### config.mk
export PLATFORM = asap7
export DESIGN_NAME = capp_search_ctrl
export DESIGN_NICKNAME = d
export VERILOG_FILES = /design/src/rtl/capp_pkg.sv /design/src/rtl/capp_prio_enc.sv /design/src/rtl/capp_search_ctrl.sv
export SDC_FILE = /design/constraint.sdc
export NUM_CORES = 1
export LEC_CHECK = 0
export ABC_AREA = 1
export BUFFER_PORTS_ARGS = -buffer_cell BUFx2_ASAP7_75t_R
export CORE_MARGIN = 1.2
export CORE_UTILIZATION = 60
export CORNER = BC
export CTS_BUF_LIST = BUFx4_ASAP7_75t_R BUFx8_ASAP7_75t_R
export DETAILED_ROUTE_END_ITERATION = 7
export GPL_TIMING_DRIVEN = 0
export MAX_ROUTING_LAYER = M5
export PLACE_DENSITY_LB_ADDON = 0.1
export SYNTH_ARGS = -nofsm -noshare
export SYNTH_HDL_FRONTEND = slang
export SYNTH_HIERARCHICAL = 1
export SYNTH_MINIMUM_KEEP_SIZE = 0
export SYNTH_SLANG_ARGS = --single-unit
### constraint.sdc
# times in ps, capacitances in fF
create_clock -name clk -period 2060 [get_ports clk]
set_input_delay 206 -clock clk [delete_from_list [all_inputs] [get_ports clk]]
set_output_delay 206 -clock clk [all_outputs]
set_load 1 [all_outputs]
### src/rtl/capp_pkg.sv
// Shared widths, FSM state type and the search-line encoder for the CAPP
// search controller.
package capp_pkg;

    localparam int WORD_W    = 32;
    localparam int NUM_WORDS = 100;
    localparam int IDX_W     = 7;
    localparam int LINE_W    = 2 * WORD_W;

    typedef enum logic [1:0] {
        IDLE  = 2'd0,
        DRIVE = 2'd1,
        EMIT  = 2'd2
    } state_e;

    // Line 2j fires on words storing 0 at bit j, line 2j+1 on words storing 1.
    function automatic logic [LINE_W-1:0] encode_search(input logic [WORD_W-1:0] key,
                                                        input logic [WORD_W-1:0] mask);
        logic [LINE_W-1:0] l;
        l = '0;
        for (int j = 0; j < WORD_W; j++) begin
            l[2*j]   = mask[j] & key[j];
            l[2*j+1] = mask[j] & ~key[j];
        end
        return l;
    endfunction

endpackage

### src/rtl/capp_prio_enc.sv
// Combinational lowest-set-bit finder over the responder vector, plus a flag
// telling whether that bit is the only one set.
module capp_prio_enc
    import capp_pkg::*;
#(
    parameter int N  = NUM_WORDS,
    parameter int IW = IDX_W
) (
    input  logic [N-1:0]  vec_i,
    output logic [IW-1:0] index_o,
    output logic          found_o,
    output logic          single_o
);

    localparam logic [N-1:0] ONE = {{(N-1){1'b0}}, 1'b1};

    always_comb begin
        index_o = '0;
        found_o = 1'b0;
        for (int i = N - 1; i >= 0; i--) begin
            if (vec_i[i]) begin
                index_o = IW'(i);
                found_o = 1'b1;
            end
        end
    end

    // v & (v-1) strips the lowest set bit; zero afterwards means it was alone.
    assign single_o = found_o && ((vec_i & (vec_i - ONE)) == '0);

endmodule

### src/rtl/capp_search_ctrl.sv
// Drives an encoded (key, mask) search onto the CAPP array, captures the
// per-word match flags and streams responding indices lowest-first.
module capp_search_ctrl
    import capp_pkg::*;
#(
    parameter int SETTLE_CYCLES = 2
) (
    input  logic                 clk,
    input  logic                 rst_n,
    input  logic                 cmd_valid,
    output logic                 cmd_ready,
    input  logic [WORD_W-1:0]    cmd_key,
    input  logic [WORD_W-1:0]    cmd_mask,
    output logic [LINE_W-1:0]    mismatch_lines,
    input  logic [NUM_WORDS-1:0] match_lines,
    output logic                 rsp_valid,
    input  logic                 rsp_ready,
    output logic [IDX_W-1:0]     rsp_index,
    output logic                 rsp_last,
    output logic                 rsp_none,
    output logic [IDX_W-1:0]     rsp_count
);

    localparam logic [3:0]           SETTLE_LOAD = 4'(SETTLE_CYCLES - 1);
    localparam logic [NUM_WORDS-1:0] ONE_HOT0    = {{(NUM_WORDS-1){1'b0}}, 1'b1};

    state_e               state_q;
    logic [3:0]           cnt_q;
    logic [NUM_WORDS-1:0] pending_q;
    logic [LINE_W-1:0]    lines_q;
    logic                 rsp_valid_q, rsp_last_q, rsp_none_q;
    logic [IDX_W-1:0]     rsp_index_q, rsp_count_q;

    logic [NUM_WORDS-1:0] enc_vec;
    logic [IDX_W-1:0]     enc_idx, cap_cnt;
    logic                 enc_found, enc_single;

    // One encoder serves both paths: raw capture in DRIVE, and the pending
    // set minus the beat currently on the bus in EMIT.
    assign enc_vec = (state_q == DRIVE) ? ~match_lines
                                        : (pending_q & ~(ONE_HOT0 << rsp_index_q));

    capp_prio_enc #(.N(NUM_WORDS), .IW(IDX_W)) u_prio (
        .vec_i    (enc_vec),
        .index_o  (enc_idx),
        .found_o  (enc_found),
        .single_o (enc_single)
    );

    always_comb begin
        cap_cnt = '0;
        for (int i = 0; i < NUM_WORDS; i++)
            cap_cnt = cap_cnt + {{(IDX_W-1){1'b0}}, enc_vec[i]};
    end

    always_ff @(posedge clk or negedge rst_n) begin
        if (!rst_n) begin
            state_q     <= IDLE;
            cnt_q       <= '0;
            pending_q   <= '0;
            lines_q     <= '0;
            rsp_valid_q <= 1'b0;
            rsp_last_q  <= 1'b0;
            rsp_none_q  <= 1'b0;
            rsp_index_q <= '0;
            rsp_count_q <= '0;
        end else begin
            case (state_q)
                IDLE: begin
                    if (cmd_valid) begin
                        lines_q <= encode_search(cmd_key, cmd_mask);
                        cnt_q   <= SETTLE_LOAD;
                        state_q <= DRIVE;
                    end
                end
                DRIVE: begin
                    if (cnt_q == '0) begin
                        pending_q   <= enc_vec;
                        rsp_count_q <= cap_cnt;
                        rsp_valid_q <= 1'b1;
                        rsp_index_q <= enc_idx;
                        rsp_last_q  <= enc_single | ~enc_found;
                        rsp_none_q  <= ~enc_found;
                        state_q     <= EMIT;
                    end else begin
                        cnt_q <= cnt_q - 4'd1;
                    end
                end
                EMIT: begin
                    if (rsp_ready) begin
                        pending_q <= enc_vec;
                        if (rsp_last_q) begin
                            state_q     <= IDLE;
                            lines_q     <= '0;
                            rsp_valid_q <= 1'b0;
                            rsp_last_q  <= 1'b0;
                            rsp_none_q  <= 1'b0;
                            rsp_index_q <= '0;
                            rsp_count_q <= '0;
                        end else begin
                            rsp_index_q <= enc_idx;
                            rsp_last_q  <= enc_single;
                        end
                    end
                end
                default: state_q <= IDLE;
            endcase
        end
    end

    assign cmd_ready      = (state_q == IDLE);
    assign mismatch_lines = lines_q;
    assign rsp_valid      = rsp_valid_q;
    assign rsp_index      = rsp_index_q;
    assign rsp_last       = rsp_last_q;
    assign rsp_none       = rsp_none_q;
    assign rsp_count      = rsp_count_q;

endmodule

### asap7_excerpts/config.mk
# Some lines of asap7/config.mk
# A value set with ?= is a default, which the design's own settings replace.
export DONT_USE_CELLS          = *x1p*_ASAP7* *xp*_ASAP7*
export DONT_USE_CELLS          += SDF* ICG*
export PLACE_DENSITY ?= 0.60
export MIN_ROUTING_LAYER       ?= M2
export MIN_CLK_ROUTING_LAYER   ?= M4
export MAX_ROUTING_LAYER       ?= M7
### asap7_excerpts/tech.lef
# Some lines of asap7/lef/asap7_tech_1x_201209.lef
LAYER M1
  TYPE ROUTING ;
  DIRECTION VERTICAL ;
  PITCH 0.036 ;
  WIDTH 0.018 ;
END M1
LAYER M2
  TYPE ROUTING ;
  DIRECTION HORIZONTAL ;
  WIDTH 0.018 ;
  PITCH 0.045 0.036 ;
END M2
LAYER M3
  TYPE ROUTING ;
  DIRECTION VERTICAL ;
  PITCH 0.036 ;
  WIDTH 0.018 ;
END M3
LAYER M4
  TYPE ROUTING ;
  DIRECTION HORIZONTAL ;
  PITCH 0.048 ;
  WIDTH 0.024 ;
END M4
LAYER M5
  TYPE ROUTING ;
  DIRECTION VERTICAL ;
  PITCH 0.048 ;
  WIDTH 0.024 ;
END M5
LAYER M6
  TYPE ROUTING ;
  DIRECTION HORIZONTAL ;
  PITCH 0.064 ;
  WIDTH 0.032 ;
END M6
LAYER M7
  TYPE ROUTING ;
  DIRECTION VERTICAL ;
  PITCH 0.064 ;
  WIDTH 0.032 ;
  TYPE ROUTING ;
  DIRECTION VERTICAL ;
END M7
# Some lines of asap7/lef/asap7sc7p5t_28_R_1x_220121a.lef
SITE asap7sc7p5t
  CLASS CORE ;
  SIZE 0.054 BY 0.270 ;
END asap7sc7p5t
### asap7_excerpts/setRC.tcl
# Some lines of asap7/setRC.tcl
# kohm/um and fF/um, for estimates until the routed wires are extracted.
set_layer_rc -layer M2 -resistance 4.62311E-02 -capacitance 1.84542E-01
set_layer_rc -layer M3 -resistance 3.63251E-02 -capacitance 1.53955E-01
set_layer_rc -layer M4 -resistance 2.03083E-02 -capacitance 1.89434E-01
set_layer_rc -layer M5 -resistance 1.93005E-02 -capacitance 1.71593E-01
set_layer_rc -layer M6 -resistance 1.18619E-02 -capacitance 1.76146E-01
set_layer_rc -layer M7 -resistance 1.25311E-02 -capacitance 1.47030E-01
set_wire_rc -signal -resistance 3.23151E-02 -capacitance 1.73323E-01
set_wire_rc -clock -resistance 5.13971E-02 -capacitance 1.44549E-01
### asap7_excerpts/cells.lib
/* An excerpt, not the whole library; the values are those that the flow read. Cells: for some kinds
   of gate, the type with the most total area after synthesis of run 1. It also covers part of the
   worst setup path after synthesis of run 1. Some of that path's arcs have their delay table, in
   full. Where several tables fit an arc's edges, the slowest sets its delay; tables that set no
   delay on this path are left out. All files have the units and conditions of the first. Other
   cells, attributes and tables are omitted. */
/* asap7/lib/NLDM/asap7sc7p5t_AO_RVT_FF_nldm_211120.lib.gz */
library (asap7sc7p5t_AO_RVT_FF_nldm_211120) {
  delay_model : table_lookup;
  capacitive_load_unit (1,ff);
  leakage_power_unit : "1pW";
  time_unit : "1ps";
  voltage_unit : "1V";
  input_threshold_pct_fall : 50;
  input_threshold_pct_rise : 50;
  nom_temperature : 0;
  nom_voltage : 0.77;
  output_threshold_pct_fall : 50;
  output_threshold_pct_rise : 50;
  slew_lower_threshold_pct_fall : 10;
  slew_lower_threshold_pct_rise : 10;
  slew_upper_threshold_pct_fall : 90;
  slew_upper_threshold_pct_rise : 90;
  operating_conditions (PVT_0P77V_0C) {
    process : 1;
    temperature : 0;
    voltage : 0.77;
  }
  lu_table_template (delay_template_7x7_x1) {
    variable_1 : input_net_transition;
    variable_2 : total_output_net_capacitance;
  }
  cell (AO21x1_ASAP7_75t_R) {
    area : 0.08748;
    leakage_power () {
      value : 82.0151;
    }
    pin (Y) {
      direction : output;
      function : "(A1 * A2) + (B)";
      max_capacitance : 46.08;
    }
    pin (A1) {
      direction : input;
      capacitance : 0.620008;
      rise_capacitance : 0.620008;
      fall_capacitance : 0.611597;
    }
    pin (A2) {
      direction : input;
      capacitance : 0.634173;
      rise_capacitance : 0.634173;
      fall_capacitance : 0.634001;
    }
    pin (B) {
      direction : input;
      capacitance : 0.634463;
      rise_capacitance : 0.626818;
      fall_capacitance : 0.634463;
    }
  }
  cell (AO32x1_ASAP7_75t_R) {
    area : 0.11664;
    pin (Y) {
      direction : output;
      function : "(A1 * A2 * A3) + (B1 * B2)";
      max_capacitance : 46.08;
      timing () {
        related_pin : "A3";
        timing_sense : positive_unate;
        timing_type : combinational;
        when : "(A1 * A2 * B1 * !B2)";
        cell_fall (delay_template_7x7_x1) {
          index_1 ("5, 10, 20, 40, 80, 160, 320");
          index_2 ("0.72, 1.44, 2.88, 5.76, 11.52, 23.04, 46.08");
          values ( \
            "21.8081, 24.2785, 28.3827, 35.6179, 49.2174, 75.9491, 129.232", \
            "22.9858, 25.4616, 29.5861, 36.8245, 50.4345, 77.1681, 130.447", \
            "25.3954, 27.8719, 31.988, 39.2396, 52.8307, 79.5636, 132.841", \
            "29.5732, 32.0633, 36.2529, 43.5279, 57.1283, 83.8606, 137.139", \
            "36.1742, 38.8419, 43.1367, 50.5212, 64.1755, 90.9716, 144.233", \
            "46.1732, 49.0263, 53.5433, 61.1223, 74.923, 101.74, 155.126", \
            "62.4697, 65.6194, 70.5997, 78.5786, 92.414, 119.303, 172.698" \
          );
        }
      }
    }
    pin (A1) {
      direction : input;
      capacitance : 0.555933;
      rise_capacitance : 0.551033;
      fall_capacitance : 0.555933;
    }
    pin (A2) {
      direction : input;
      capacitance : 0.469737;
      rise_capacitance : 0.469737;
      fall_capacitance : 0.466388;
    }
    pin (A3) {
      direction : input;
      capacitance : 0.517448;
      rise_capacitance : 0.517448;
      fall_capacitance : 0.513832;
    }
    pin (B1) {
      direction : input;
      capacitance : 0.485909;
      rise_capacitance : 0.485159;
      fall_capacitance : 0.485909;
    }
    pin (B2) {
      direction : input;
      capacitance : 0.443089;
      rise_capacitance : 0.443089;
      fall_capacitance : 0.437955;
    }
  }
}
/* asap7/lib/NLDM/asap7sc7p5t_INVBUF_RVT_FF_nldm_220122.lib.gz */
library (asap7sc7p5t_INVBUF_RVT_FF_nldm_211120) {
  lu_table_template (delay_template_7x7_x1) {
    variable_1 : input_net_transition;
    variable_2 : total_output_net_capacitance;
  }
  cell (INVx1_ASAP7_75t_R) {
    area : 0.04374;
    leakage_power () {
      value : 32.6162;
    }
    pin (Y) {
      direction : output;
      function : "!A";
      max_capacitance : 46.08;
      timing () {
        related_pin : "A";
        timing_sense : negative_unate;
        timing_type : combinational;
        cell_fall (delay_template_7x7_x1) {
          index_1 ("5, 10, 20, 40, 80, 160, 320");
          index_2 ("0.72, 1.44, 2.88, 5.76, 11.52, 23.04, 46.08");
          values ( \
            "4.69356, 6.37879, 9.72935, 16.3992, 29.7051, 56.2699, 109.458", \
            "5.91043, 7.93671, 11.3697, 17.9746, 31.2557, 57.8164, 110.967", \
            "7.4414, 10.1602, 14.3589, 21.2492, 34.4354, 61.0358, 114.182", \
            "9.35102, 13.0167, 18.6943, 27.2499, 40.9069, 67.4718, 120.526", \
            "11.6061, 16.525, 24.021, 35.6269, 53.035, 80.1167, 133.667", \
            "14.0438, 20.6049, 30.6629, 45.8437, 69.4384, 104.651, 159.314", \
            "15.9662, 24.7547, 38.2493, 58.9832, 90.5531, 137.12, 207.424" \
          );
        }
      }
    }
    pin (A) {
      direction : input;
      capacitance : 0.683716;
      rise_capacitance : 0.683678;
      fall_capacitance : 0.683716;
    }
  }
}
/* asap7/lib/NLDM/asap7sc7p5t_SIMPLE_RVT_FF_nldm_211120.lib.gz */
library (asap7sc7p5t_SIMPLE_RVT_FF_nldm_250407) {
  lu_table_template (delay_template_7x7) {
    variable_1 : input_net_transition;
    variable_2 : total_output_net_capacitance;
  }
  cell (FAx1_ASAP7_75t_R) {
    area : 0.20412;
    cell_leakage_power : 145.43;
    leakage_power () {
      value : 145.43;
    }
    pin (CON) {
      direction : output;
      function : "(!A * !B) + (!A * !CI) + (!B * !CI)";
      max_capacitance : 46.08;
    }
    pin (SN) {
      direction : output;
      function : "(A * B * !CI) + (A * !B * CI) + (!A * B * CI) + (!A * !B * !CI)";
      max_capacitance : 46.08;
      timing () {
        related_pin : "CON";
        timing_sense : negative_unate;
        timing_type : combinational_rise;
        when : "(!A * !B * CI)";
        cell_rise (delay_template_7x7) {
          index_1 ("5, 10, 20, 40, 80, 160, 320");
          index_2 ("0.72, 1.44, 2.88, 5.76, 11.52, 23.04, 46.08");
          values ( \
            "8.37064, 11.2409, 16.8314, 27.8786, 49.8797, 93.8211, 181.665", \
            "9.98035, 12.8611, 18.4918, 29.5638, 51.5913, 95.5521, 183.401", \
            "12.8218, 16.15, 21.8342, 32.9483, 55.0037, 98.9777, 186.85", \
            "16.6515, 21.0538, 28.2091, 39.7575, 61.8768, 105.893, 193.825", \
            "21.8325, 27.6352, 37.2531, 52.181, 75.6198, 119.698, 207.678", \
            "29.0808, 36.6809, 49.4258, 69.3199, 100.054, 147.357, 235.385", \
            "39.6029, 49.5919, 66.1028, 92.4013, 133.344, 195.7, 290.761" \
          );
        }
      }
    }
    pin (A) {
      direction : input;
      capacitance : 2.04328;
      rise_capacitance : 2.04328;
      fall_capacitance : 2.0414;
    }
    pin (B) {
      direction : input;
      capacitance : 2.24198;
      rise_capacitance : 2.23871;
      fall_capacitance : 2.24198;
    }
    pin (CI) {
      direction : input;
      capacitance : 1.65129;
      rise_capacitance : 1.64904;
      fall_capacitance : 1.65129;
    }
  }
  cell (NOR2x1_ASAP7_75t_R) {
    area : 0.08748;
    cell_leakage_power : 45.8729;
    leakage_power () {
      value : 45.8729;
    }
    pin (Y) {
      direction : output;
      function : "(!A * !B)";
      max_capacitance : 46.08;
    }
    pin (A) {
      direction : input;
      capacitance : 1.08944;
      rise_capacitance : 1.05275;
      fall_capacitance : 1.08944;
    }
    pin (B) {
      direction : input;
      capacitance : 1.10419;
      rise_capacitance : 1.10419;
      fall_capacitance : 1.10223;
    }
  }
}
/* asap7/lib/NLDM/asap7sc7p5t_SEQ_RVT_FF_nldm_220123.lib */
library (asap7sc7p5t_SEQ_RVT_FF_nldm_220123) {
  cell (DFFASRHQNx1_ASAP7_75t_R) {
    area : 0.37908;
    leakage_power () {
      value : 190.671;
    }
    pin (QN) {
      direction : output;
      function : "IQN";
      max_capacitance : 46.08;
    }
    pin (CLK) {
      direction : input;
      capacitance : 0.503152;
      rise_capacitance : 0.503152;
      fall_capacitance : 0.502958;
    }
    pin (D) {
      direction : input;
      capacitance : 0.623429;
      rise_capacitance : 0.623429;
      fall_capacitance : 0.620511;
    }
    pin (RESETN) {
      direction : input;
      capacitance : 0.802909;
      rise_capacitance : 0.802909;
      fall_capacitance : 0.800303;
    }
    pin (SETN) {
      direction : input;
      capacitance : 1.16446;
      rise_capacitance : 1.16211;
      fall_capacitance : 1.16446;
    }
    ff (IQN,IQNN) {
      clear : "!SETN";
      clocked_on : "CLK";
      next_state : "!D";
      preset : "!RESETN";
    }
  }
}
# The excerpt's cells in the synthesized netlist of run 1
# cell_type n total_area_um2
set synth_cells_by_type {}
lappend synth_cells_by_type {DFFASRHQNx1 187 70.888}
lappend synth_cells_by_type {NOR2x1 256 22.395}
lappend synth_cells_by_type {AO21x1 235 20.558}
lappend synth_cells_by_type {INVx1 456 19.945}
lappend synth_cells_by_type {FAx1 86 17.554}
lappend synth_cells_by_type {AO32x1 50 5.832}
lappend synth_cells_by_type {{types not in the excerpt (41)} 765 77.886}
lappend synth_cells_by_type {{all cells} 2035 235.059}

# Cell delays on the worst setup path before layout of run 1
# No wires, ideal clock.
dict set report synth_path_start {
  path_kind {input to register}
  input_arrival_ps 206.0
}
# cell_type pins edges input_slew_ps fanout output_load_fF arc_delay_ps t_out_ps
set synth_path_arcs {}
lappend synth_path_arcs {INVx1 {A -> Y} {rise -> fall} 0.0 1 0.51 3.1 209.1}
lappend synth_path_arcs {AO32x1 {A3 -> Y} {fall -> fall} 3.1 1 0.58 20.9 230.0}
lappend synth_path_arcs {BUFx2 {A -> Y} {fall -> fall} 8.1 4 3.07 16.9 246.8}
lappend synth_path_arcs {INVx1 {A -> Y} {fall -> rise} 10.9 1 1.65 9.6 256.4}
lappend synth_path_arcs {FAx1 {CI -> SN} {rise -> fall} 12.7 1 2.24 47.7 304.1}
lappend synth_path_arcs {FAx1 {B -> CON} {fall -> rise} 38.9 2 2.92 36.9 341.0}
lappend synth_path_arcs {FAx1 {CON -> SN} {rise -> fall} 51.8 1 0.68 14.6 355.6}
lappend synth_path_arcs {INVx1 {A -> Y} {fall -> rise} 25.2 1 2.24 15.3 370.8}
lappend synth_path_arcs {FAx1 {B -> SN} {rise -> fall} 19.3 1 0.68 29.6 400.5}
lappend synth_path_arcs {INVx1 {A -> Y} {fall -> rise} 25.1 1 1.65 13.2 413.7}
lappend synth_path_arcs {FAx1 {CI -> SN} {rise -> rise} 16.2 1 2.24 47.1 460.8}
lappend synth_path_arcs {FAx1 {B -> CON} {rise -> fall} 51.7 1 2.24 30.7 491.4}
lappend synth_path_arcs {{[10 not listed]} n/a n/a n/a n/a n/a n/a n/a}
lappend synth_path_arcs {INVx1 {A -> Y} {fall -> rise} 25.5 1 1.65 13.3 678.5}
lappend synth_path_arcs {FAx1 {CI -> CON} {rise -> fall} 16.3 3 4.02 28.0 706.5}
lappend synth_path_arcs {FAx1 {CON -> SN} {fall -> rise} 46.4 2 1.94 24.7 731.3}
lappend synth_path_arcs {OAI21x1 {B -> Y} {rise -> fall} 45.5 3 2.32 18.2 749.5}
lappend synth_path_arcs {INVx1 {A -> Y} {fall -> rise} 22.9 1 2.04 14.1 763.6}
lappend synth_path_arcs {FAx1 {A -> CON} {rise -> fall} 17.7 1 0.68 13.7 777.3}
lappend synth_path_arcs {INVx1 {A -> Y} {fall -> rise} 27.9 2 1.72 14.0 791.3}
lappend synth_path_arcs {AO21x1 {A2 -> Y} {rise -> rise} 17.2 1 0.57 14.8 806.2}
lappend synth_path_arcs {AND2x2 {A -> Y} {rise -> rise} 7.2 2 1.53 15.2 821.4}
lappend synth_path_arcs {OA21x2 {A1 -> Y} {rise -> rise} 9.0 1 0.63 15.5 836.9}
lappend synth_path_arcs {AO21x1 {B -> Y} {rise -> rise} 6.4 1 0.47 10.0 846.9}
lappend synth_path_arcs {AO32x1 {A2 -> Y} {rise -> rise} 7.2 1 0.62 16.9 863.9}
dict set report synth_capture {
  t_arrival_ps 863.9
  required_ps 2045.1
  slack_ps 1181.2
}

==> results of run 1 <==
final cells by class:
type                    count  area, µm²
multi-input cells        1212      130.5
repair buffers            251      18.82
inverters                 486      21.97
flip-flops and latches    187      70.89
clock buffers              18      3.003
well taps                 144      4.199
plain buffers             149      11.61
clock inverters            14      3.193
fillers                  2184      110.8
tie cells                 187      8.179
critical path: cells and delay by family, from the launching register on:
kind	cells	cell delay, ps
buffers and inverters	12	216
AND/OR/NAND/NOR	3	39
adder cells (fa/ha/maj)	10	487
flip-flops	1	40
AO/OA/AOI/OAI	6	101
metrics by stage:
step / cells / setup slack (ps) / area, µm²
floorplan: 2221 / 1181 / 243.2
global placement: 2614 / 1100 / 265.5
detailed placement: 2616 / 1096 / 266.2
CTS: 2648 / 1155 / 272.4
global route: 2648 / 1121 / 272.4
finish: 2648 / 1145 / 272.4
synth_stat cells (20+ instances only):
master / instances
AND2x2: 48
AND3x1: 99
AND4x1: 69
AND5x1: 23
AO21x1: 235
AO32x1: 50
AOI21x1: 45
BUFx2: 124
DFFASRHQNx1: 187
FAx1: 86
INVx1: 456
INVx2: 20
NAND2x1: 51
NOR2x1: 256
OA21x2: 23
OA22x2: 48
OAI21x1: 56
OR5x1: 30
worst max-delay path by stage:
stage / to
detailed placement: rsp_count[6]
CTS: rsp_count[6]
global placement: rsp_count[6]
floorplan: rsp_count[6]
finish: rsp_count[6]
global route: rsp_count[6]
logic make-up after synthesis:
group / share of synthesized area
buffers and inverters: 0.1428
AND/OR/NAND/NOR: 0.2444
AO/OA/AOI/OAI: 0.2221
flip-flops: 0.3016
adder cells (fa/ha/maj): 0.07580
XOR/XNOR: 0.01303
other: 0.0001861
sequential cells by signal, indices dropped and copies added (netlist names):
signal	count
cnt_q	4
rsp_last	1
rsp_count	7
state_q	2
mismatch_lines	64
pending_q	100
rsp_valid	1
rsp_index	7
rsp_none	1
per-layer routing:
metal / GRT usage / up-vias
M7: - / -
M6: - / 0
M5: 0.05477 / 0
M4: 0.07708 / 345
M3: 0.3584 / 2181
M2: 0.3703 / 11030
M1: - / 7156
==> run metrics, run 1 <==
Buffers on Ports=249; most frequent cells in the layout=456 x INVx1, 372 x BUFx2, 256 x NOR2x1; Final Net Count=about 2700; f_max=roughly 1.1 GHz; RSZ-0062 raised after global routing=false; Vias=20710; gr usage total=0.2285; starting density of the core=0.6135; Num CTS Buffers=17; first-pass GRT wire length=around 11000 µm; fin crit period=slightly above 900 ps; Fin. Hold Viols=0; sequential cell area fraction in the yosys report=0.3016; Area Overhead vs Synth=15.89%; startpoint types=flip-flop; DR iter-0 viols=686; Hold-fix buffers, CTS=0; Skew-Pair Late Insertion Delay=approximately 69 ps; clock-pin slew on the worst setup and hold paths=between 15 and 20 ps; Placer Congestion=around 0.83; Worst Skew=~8.3 ps; worst hold path class=reg2reg; top routing layer in use=M5; warnings from Yosys=33; via/cell ratio=just under 8; post-route ant nets=0; reg-to-reg endpoint=rsp_count[6]; M3 wire len=around 3500 µm; Required @ worst endpoint=roughly 2100 ps; Worst R2R Start=state_q[1]; final period utilization=0.4444; # Max-Cap Violations=0; Placement Rows=approximately 70; maximum clock path buffer count=2; Worst Tran Pin Value=208.9 ps; Diodes inserted=0; Netlist Area Pre-Place=235.1 µm²; ys flop type=DFFASRHQNx1; Routed wire per std cell=2.753 µm; Mapped Cells=about 2000; Crit. End Element=flip-flop; area share of the largest cell type after synthesis=0.3016; WL M2=roughly 2100 µm; Max-slew headroom=0.3472; M4 wire len=approximately 1300 µm; Critical Path Start=state_q[1]; Residual DRC=0; crit-path max cell delay=between 70 and 80 ps; cells resized by post-CTS repair=0; Slowest-stage cell, CP=FAx1; Cells on Worst Hold Path=1; Finish-stage setup viols=0; Async SR Flop Fraction=1.000; Hold Crit Start=cnt_q[3]; H-tree depth=4; global route overflow=0; Die Wd=between 20 and 25 µm; most common cell after layout, fill and taps aside=INVx1; die height=22.19 µm; die area=492.5 µm²; share of layout cells above drive strength 1=0.2488; root buffer cell=BUFx4; Synth area leaders=DFFASRHQNx1 30%, NOR2x1 9.5%, AO21x1 8.7%, INVx1 8.5%, FAx1 7.5%; DRT Pass-1 Iters=6; post-DP HPWL=5897 µm; vias in the first global route=around 18000; clock sink count=187; r2r setup slk=~1100 ps; Crit Path Class=reg2reg; core area=383.2 µm²; Yosys cell types=47; worst r2r path cells=31; setup bufs post-CTS=0; Crit path arrival time=roughly 970 ps; clock tree from TritonCTS=built; Synth Area per Inst=around 0.12 µm²; most frequent cell on the critical path=FAx1; status=complete, no violations; flops & latches, synth=187; critical path fanouts, max=10; final core occ=0.7110; Hold EP=cnt_q[3]; largest area contributor in the netlist=DFFASRHQNx1; Final Max Tran Viols=0; total routed wirelength=approximately 7300 µm; hold slack final=about 44 ps; Setup TNS=0 ps; num ports=250; largest net degree at the start of global routing=72
Power of run 1 is left out: the tool's default activity adds up to more than one toggle a clock period on the data nets, which glitch-free logic cannot reach.
==> run 2: changes to the inputs <==
- CORE_UTILIZATION: 60 -> 55
- clock period: 2060 -> 840 ps (I/O delays scaled with it)
==> run metrics, run 2 (synthesis results as in run 1) <==
Vias=21280 (+2.8%); Diodes inserted=0 (unchanged); critical path fanouts, max=5 (-5); clock tree from TritonCTS=built; worst r2r path cells=28 (-9.7%); die area=532.4 µm² (+8.1%); largest net degree at the start of global routing=73 (+1.4%); RSZ-0062 raised after global routing=true; f_max=1.170 GHz (+7.1%); FF/Latch Area=70.89 µm² (unchanged); startpoint types=flip-flop; maximum clock path buffer count=2 (unchanged); Crit. End Element=flip-flop; M3 Usage GRT=0.3436 (-0.01484); Routed wire per std cell=2.820 µm (+2.4%); GR Layer Usage M4=0.05369 (-0.02340); Slowest-stage cell, CP=FAx1; clock-pin slew on the worst setup and hold paths=18 ps (about the same); status=finished with violations; num ports=250 (unchanged); Worst R2R Start=rsp_index[1]; core area=423.3 µm² (+10%); clock sink count=187 (unchanged); final period utilization=1.018 (+0.5734); DR iter-0 viols=691 (+0.73%); Skew-Pair Late Insertion Delay=76 ps (+6 ps); DRT Pass-1 Iters=4 (-2); most frequent cells in the layout=446 x INVx1, 352 x BUFx2, 254 x NOR2x1; global route overflow=0 (unchanged); share of layout cells above drive strength 1=0.2669 (+0.01813); # Max-Cap Violations=0 (unchanged); Finish-stage setup viols=2 (+2); Crit Path Class=reg2reg; total routed wirelength=7591 µm (+4.1%); H-tree depth=4 (unchanged); Largest Register=pending_q; gr usage total=0.2188 (-0.009722); Final Net Count=2781 (+1.3%); most frequent cell on the critical path=FAx1; max FFs per register=100 (unchanged); post-route ant nets=0 (unchanged); Filler cells=2484 (+14%); Worst Skew=15.25 ps (+6.933 ps); Fin. Hold Viols=0 (unchanged); Area Overhead vs Synth=18.30%; Residual DRC=0 (unchanged); global routing usage on M2=0.3808 (+0.01051); root buffer cell=BUFx4; reg-to-reg endpoint=rsp_count[6]; most common cell after layout, fill and taps aside=INVx1; gr busiest metal=M2; Buffers on Ports=249 (unchanged); Num CTS Buffers=17 (unchanged); worst hold path class=in2async; post-DP HPWL=6023 µm (+2.1%); fin crit period=854.9 ps (-60.48 ps); multi-input gate area in the final layout=131.2 µm² (+0.54%); r2r setup slk=-15 ps (-1160 ps); via/cell ratio=7.906 (+1.1%); Max-slew headroom=0.2359 (-0.1113); Die Wd=23.07 µm (+4.0%); starting density of the core=0.5553 (-0.05815); Crit path arrival time=925 ps (-43 ps); Setup TNS=-26.73 ps (-26.73 ps); failing checks=negative setup slack; die height=23.07 µm (+4.0%); Placement Rows=76 (+5.6%); Final Max Tran Viols=0 (unchanged); final setup margin=-14.93 ps (-1160 ps); Required @ worst endpoint=910 ps (-1202 ps); Hold-fix buffers, CTS=0 (unchanged); first-pass GRT wire length=10940 µm (+3.9%); Placer Congestion=0.7935 (-4.6%); crit-path max cell delay=75 ps (about the same); Worst Tran Pin Value=244.5 ps (+35.62 ps); vias in the first global route=18350 (-0.65%)
-- run 2: cell count changes in the layout (fill, tap and decap cells not counted), sizes merged --
cell and delta:
BUF +36
-- run 2: worst max-delay path by stage --
| stage | slack, ps | from | to |
|---|---|---|---|
| 5_1_grt | -35 | rsp_index[1] | rsp_count[6] |
| 2_1_floorplan | 37 | state_q[1] | rsp_count[6] |
| 3_5_place_dp | -60 | state_q[1] | rsp_count[6] |
| 6_report | -15 | rsp_index[1] | rsp_count[6] |
| 4_1_cts | 0.1 | rsp_index[2] | rsp_count[6] |
| 3_3_place_gp | -58 | state_q[1] | rsp_count[6] |
-- run 2: per-stage QoR --
stage / instance area, µm² / util / hold WS [ps] / std cells / setup slack [ps]
5_1_grt: 278.1 / 0.6569 / 21.98 / 2692 / -35.47
2_1_floorplan: 243.2 / - / 39.50 / 2221 / 36.82
3_3_place_gp: 265.8 / 0.6279 / 40.75 / 2622 / -58.21
4_1_cts: 275.4 / 0.6507 / 24.90 / 2668 / 0.1238
6_report: 278.1 / 0.6569 / 24.62 / 2692 / -14.93
3_5_place_dp: 266.5 / 0.6295 / 41.96 / 2624 / -60.23
-- run 2: routing by layer --
| metal | up-vias | wire length (µm) |
|---|---|---|
| M7 | - | 0 |
| M6 | 0 | 0 |
| M5 | 0 | 323 |
| M4 | 306 | 1231 |
| M3 | 2240 | 3684 |
| M2 | 11510 | 2351 |
| M1 | 7231 | - |
-- run 2: repair_timing --
action / CTS / global route
gates resized for setup: 41 / 23
setup buffers: 16 / 29
setup endpoints to repair: 6 / 3
cloned: 1 / 0
pin swaps: 34 / 39
-- run 2: cell type report --
class / instances / share of cell area
Inverter: 486 / 0.07965
Clock inverter: 14 / 0.01195
Multi-Input combinational cell: 1212 / 0.4720
Buffer: 139 / 0.04205
Timing Repair Buffer: 297 / 0.08300
Tie cell: 187 / 0.02941
Tap cell: 152 / 0.01594
Clock buffer: 18 / 0.01106
Sequential cell: 187 / 0.2549
-- run 2: worst max-delay path: cells and delay by family, from the launching register on --
| family | cells | cell delay (ps) |
|---|---|---|
| compound gates | 6 | 120 |
| buf+inv | 9 | 118 |
| flops | 1 | 52 |
| fa+ha+maj | 10 | 479 |
| simple gates | 3 | 74 |
Power of run 2 is left out for the same reason.
==> run 3: changes to the inputs <==
- CORE_UTILIZATION: 55 -> 54
- CTS_BUF_LIST: BUFx4_ASAP7_75t_R BUFx8_ASAP7_75t_R -> unset
- SYNTH_HIERARCHICAL: 1 -> unset
- SYNTH_MINIMUM_KEEP_SIZE: 0 -> unset
==> run metrics, run 3 <==
Worst Skew=5.654 ps (-9.595 ps); maximum clock path buffer count=2 (unchanged); clock-pin slew on the worst setup and hold paths=14 ps (-3 ps); largest net degree at the start of global routing=76 (+4.1%); Diodes inserted=0 (unchanged); first-pass GRT wire length=10840 µm (-0.95%); Mapped Cells=1996 (-1.9%); most common cell after layout, fill and taps aside=INVx1; hold slack final=20.65 ps (-3.966 ps); Netlist Area Pre-Place=234.3 µm² (-0.30%); Vias=20660 (-2.9%); Slowest-stage cell, CP=FAx1; top routing layer in use=M5; Area Overhead vs Synth=19.06%; sequential cell area fraction in the yosys report=0.3025 (+0.0009194); flops & latches, synth=187 (unchanged); Crit path arrival time=985 ps (+60 ps); final period utilization=1.108 (+0.09061); share of layout cells above drive strength 1=0.2857 (+0.01873); worst hold path class=in2async; clock sink count=187 (unchanged); Largest Register=pending_q; Residual DRC=0 (unchanged); critical path fanouts, max=10 (+5); ys flop type=DFFASRHQNx1; Crit. End Element=flip-flop; Synth Area per Inst=0.1174 µm² (+1.6%); placed cells=2585 (-1.5%); Die Wd=23.23 µm (+0.68%); die height=23.23 µm (+0.68%); Final Net Count=2749 (-1.2%); Synth area leaders=DFFASRHQNx1 30%, AO21x1 10%, FAx1 7.8%, NOR2x1 7.8%, INVx1 7.7%; Yosys cell types=49 (+4.3%); most frequent cells in the layout=402 x INVx1, 347 x BUFx2, 269 x AO21x1; DRT Pass-1 Iters=4 (unchanged); vias in the first global route=18100 (-1.4%); Num CTS Buffers=17 (unchanged); starting density of the core=0.5507 (-0.004572); num ports=250 (unchanged); total routed wirelength=7519 µm (-0.95%); area share of the largest cell type after synthesis=0.3025 (+0.0009194); Required @ worst endpoint=893 ps (-16 ps); Buffers on Ports=249 (unchanged); warnings from Yosys=1 (-97%); count leader, synth=INVx1; RSZ-0062 raised after global routing=true; die area=539.7 µm² (+1.4%); Placement Rows=76 (unchanged); Fin. Hold Viols=0 (unchanged); failing checks=negative setup slack; post-route ant nets=0 (unchanged); WL M2=2298 µm (-2.3%); clock tree from TritonCTS=built; worst r2r path cells=31 (+11%); largest area contributor in the netlist=DFFASRHQNx1; Worst Tran Pin Value=188.0 ps (-56.51 ps); fin crit period=931.0 ps (+76.11 ps); Crit Path Class=reg2reg; M3 wire len=3568 µm (-3.1%); Skew-Pair Late Insertion Delay=71 ps (-4 ps); core area=425.5 µm² (+0.52%); Final Max Tran Viols=0 (unchanged); Placer Congestion=0.7901 (-0.43%); f_max=1.074 GHz (-8.2%); gr usage total=0.2172 (-0.001557); max FFs per register=100 (unchanged); commonest cells in the netlist=411 x INVx1, 270 x AO21x1, 209 x NOR2x1; final setup margin=-91.04 ps (-76.11 ps); Critical Path Start=state_q[1]; H-tree depth=4 (unchanged); Async SR Flop Fraction=1.000 (unchanged); Hold-fix buffers, CTS=0 (unchanged); global route overflow=0 (unchanged); r2r setup slk=-91 ps (-76 ps); post-DP HPWL=6035 µm (+0.21%); via/cell ratio=7.782 (-1.6%); reg-to-reg endpoint=rsp_count[5]; startpoint types=flip-flop; root buffer cell=BUFx4; status=finished with violations; final core occ=0.6557 (-0.001228); M4 wire len=1262 µm (+2.5%); Finish-stage setup viols=5 (+3); Worst R2R Start=state_q[1]; crit-path max cell delay=73 ps (-2 ps); # Max-Cap Violations=0 (unchanged); Finished Layout Cells=2655 (-1.4%); DR iter-0 viols=562 (-19%); Routed wire per std cell=2.832 µm (+0.43%); Max-slew headroom=0.4124 (+0.1766); most frequent cell on the critical path=FAx1
-- run 3: cell count changes after synthesis, sizes merged, moves of 9 or more --
cell,change
INV,-63
OA22,-9
AND4,+11
AND2,+51
AOI21,+9
BUF,+14
NOR2,-43
AO21,+35
OAI21,-21
-- run 3: worst max-delay path by stage --
stage,to,slack [ps],cells past startpoint
finish,rsp_count[5],-91,31
global route,rsp_count[5],-122,31
CTS,rsp_count[5],-93,33
detailed placement,rsp_count[5],-145,33
global placement,rsp_count[5],-138,33
floorplan,rsp_count[5],-33,33
-- run 3: through the flow --
stage	setup TNS, ps	cell area, µm²	setup WS [ps]
final	-286.4	279.0	-91.04
after CTS	-295.5	276.3	-92.55
after global routing	-422.7	279.0	-122.1
after detailed placement	-579.5	266.9	-144.6
after floorplan	-53.93	243.6	-32.83
after global placement	-560.1	266.2	-137.8
-- run 3: cell type report --
cell class / count / area (µm²)
sequential: 187 / 70.89
fill: 2492 / 146.5
timing repair buffer: 297 / 23.61
multi-input combinational: 1222 / 131.5
clock buffer: 21 / 3.980
buffer: 156 / 15.79
clock inverter: 10 / 1.604
tie: 187 / 8.179
tap: 152 / 4.432
inverter: 423 / 19.06
-- run 3: cells by family after synthesis --
group           count (synthesis)  share of synthesized area
simple gates                  622                     0.2527
fa+ha+maj                      91                    0.07895
flops                         187                     0.3025
buf+inv                       586                     0.1374
other cells                     1                  0.0001866
compound gates                493                     0.2173
xor+xnor                       16                    0.01095
-- run 3: worst max-delay path: cells and delay by family, from the launching register on --
family | cells | cell delay (ps)
AOI/OAI and AO/OA | 2 | 43
and+or+nand+nor | 3 | 48
adders and majority gates | 14 | 590
buffers and inverters | 12 | 166
DFF | 1 | 48
-- run 3: routing by layer --
layer	up-vias	GRT usage
M4	288	0.06303
M3	2123	0.3307
M7	-	-
M5	0	0.05387
M2	11140	0.3719
M1	7115	-
M6	0	-
-- run 3: repair_timing --
item                       in CTS  in global routing
setup endpoints to repair       6                  6
gates resized for setup        43                 32
hold endpoints to repair        0                  0
setup buffers                  26                 20
pin swaps                      30                 45
Power of run 3 is left out for the same reason.
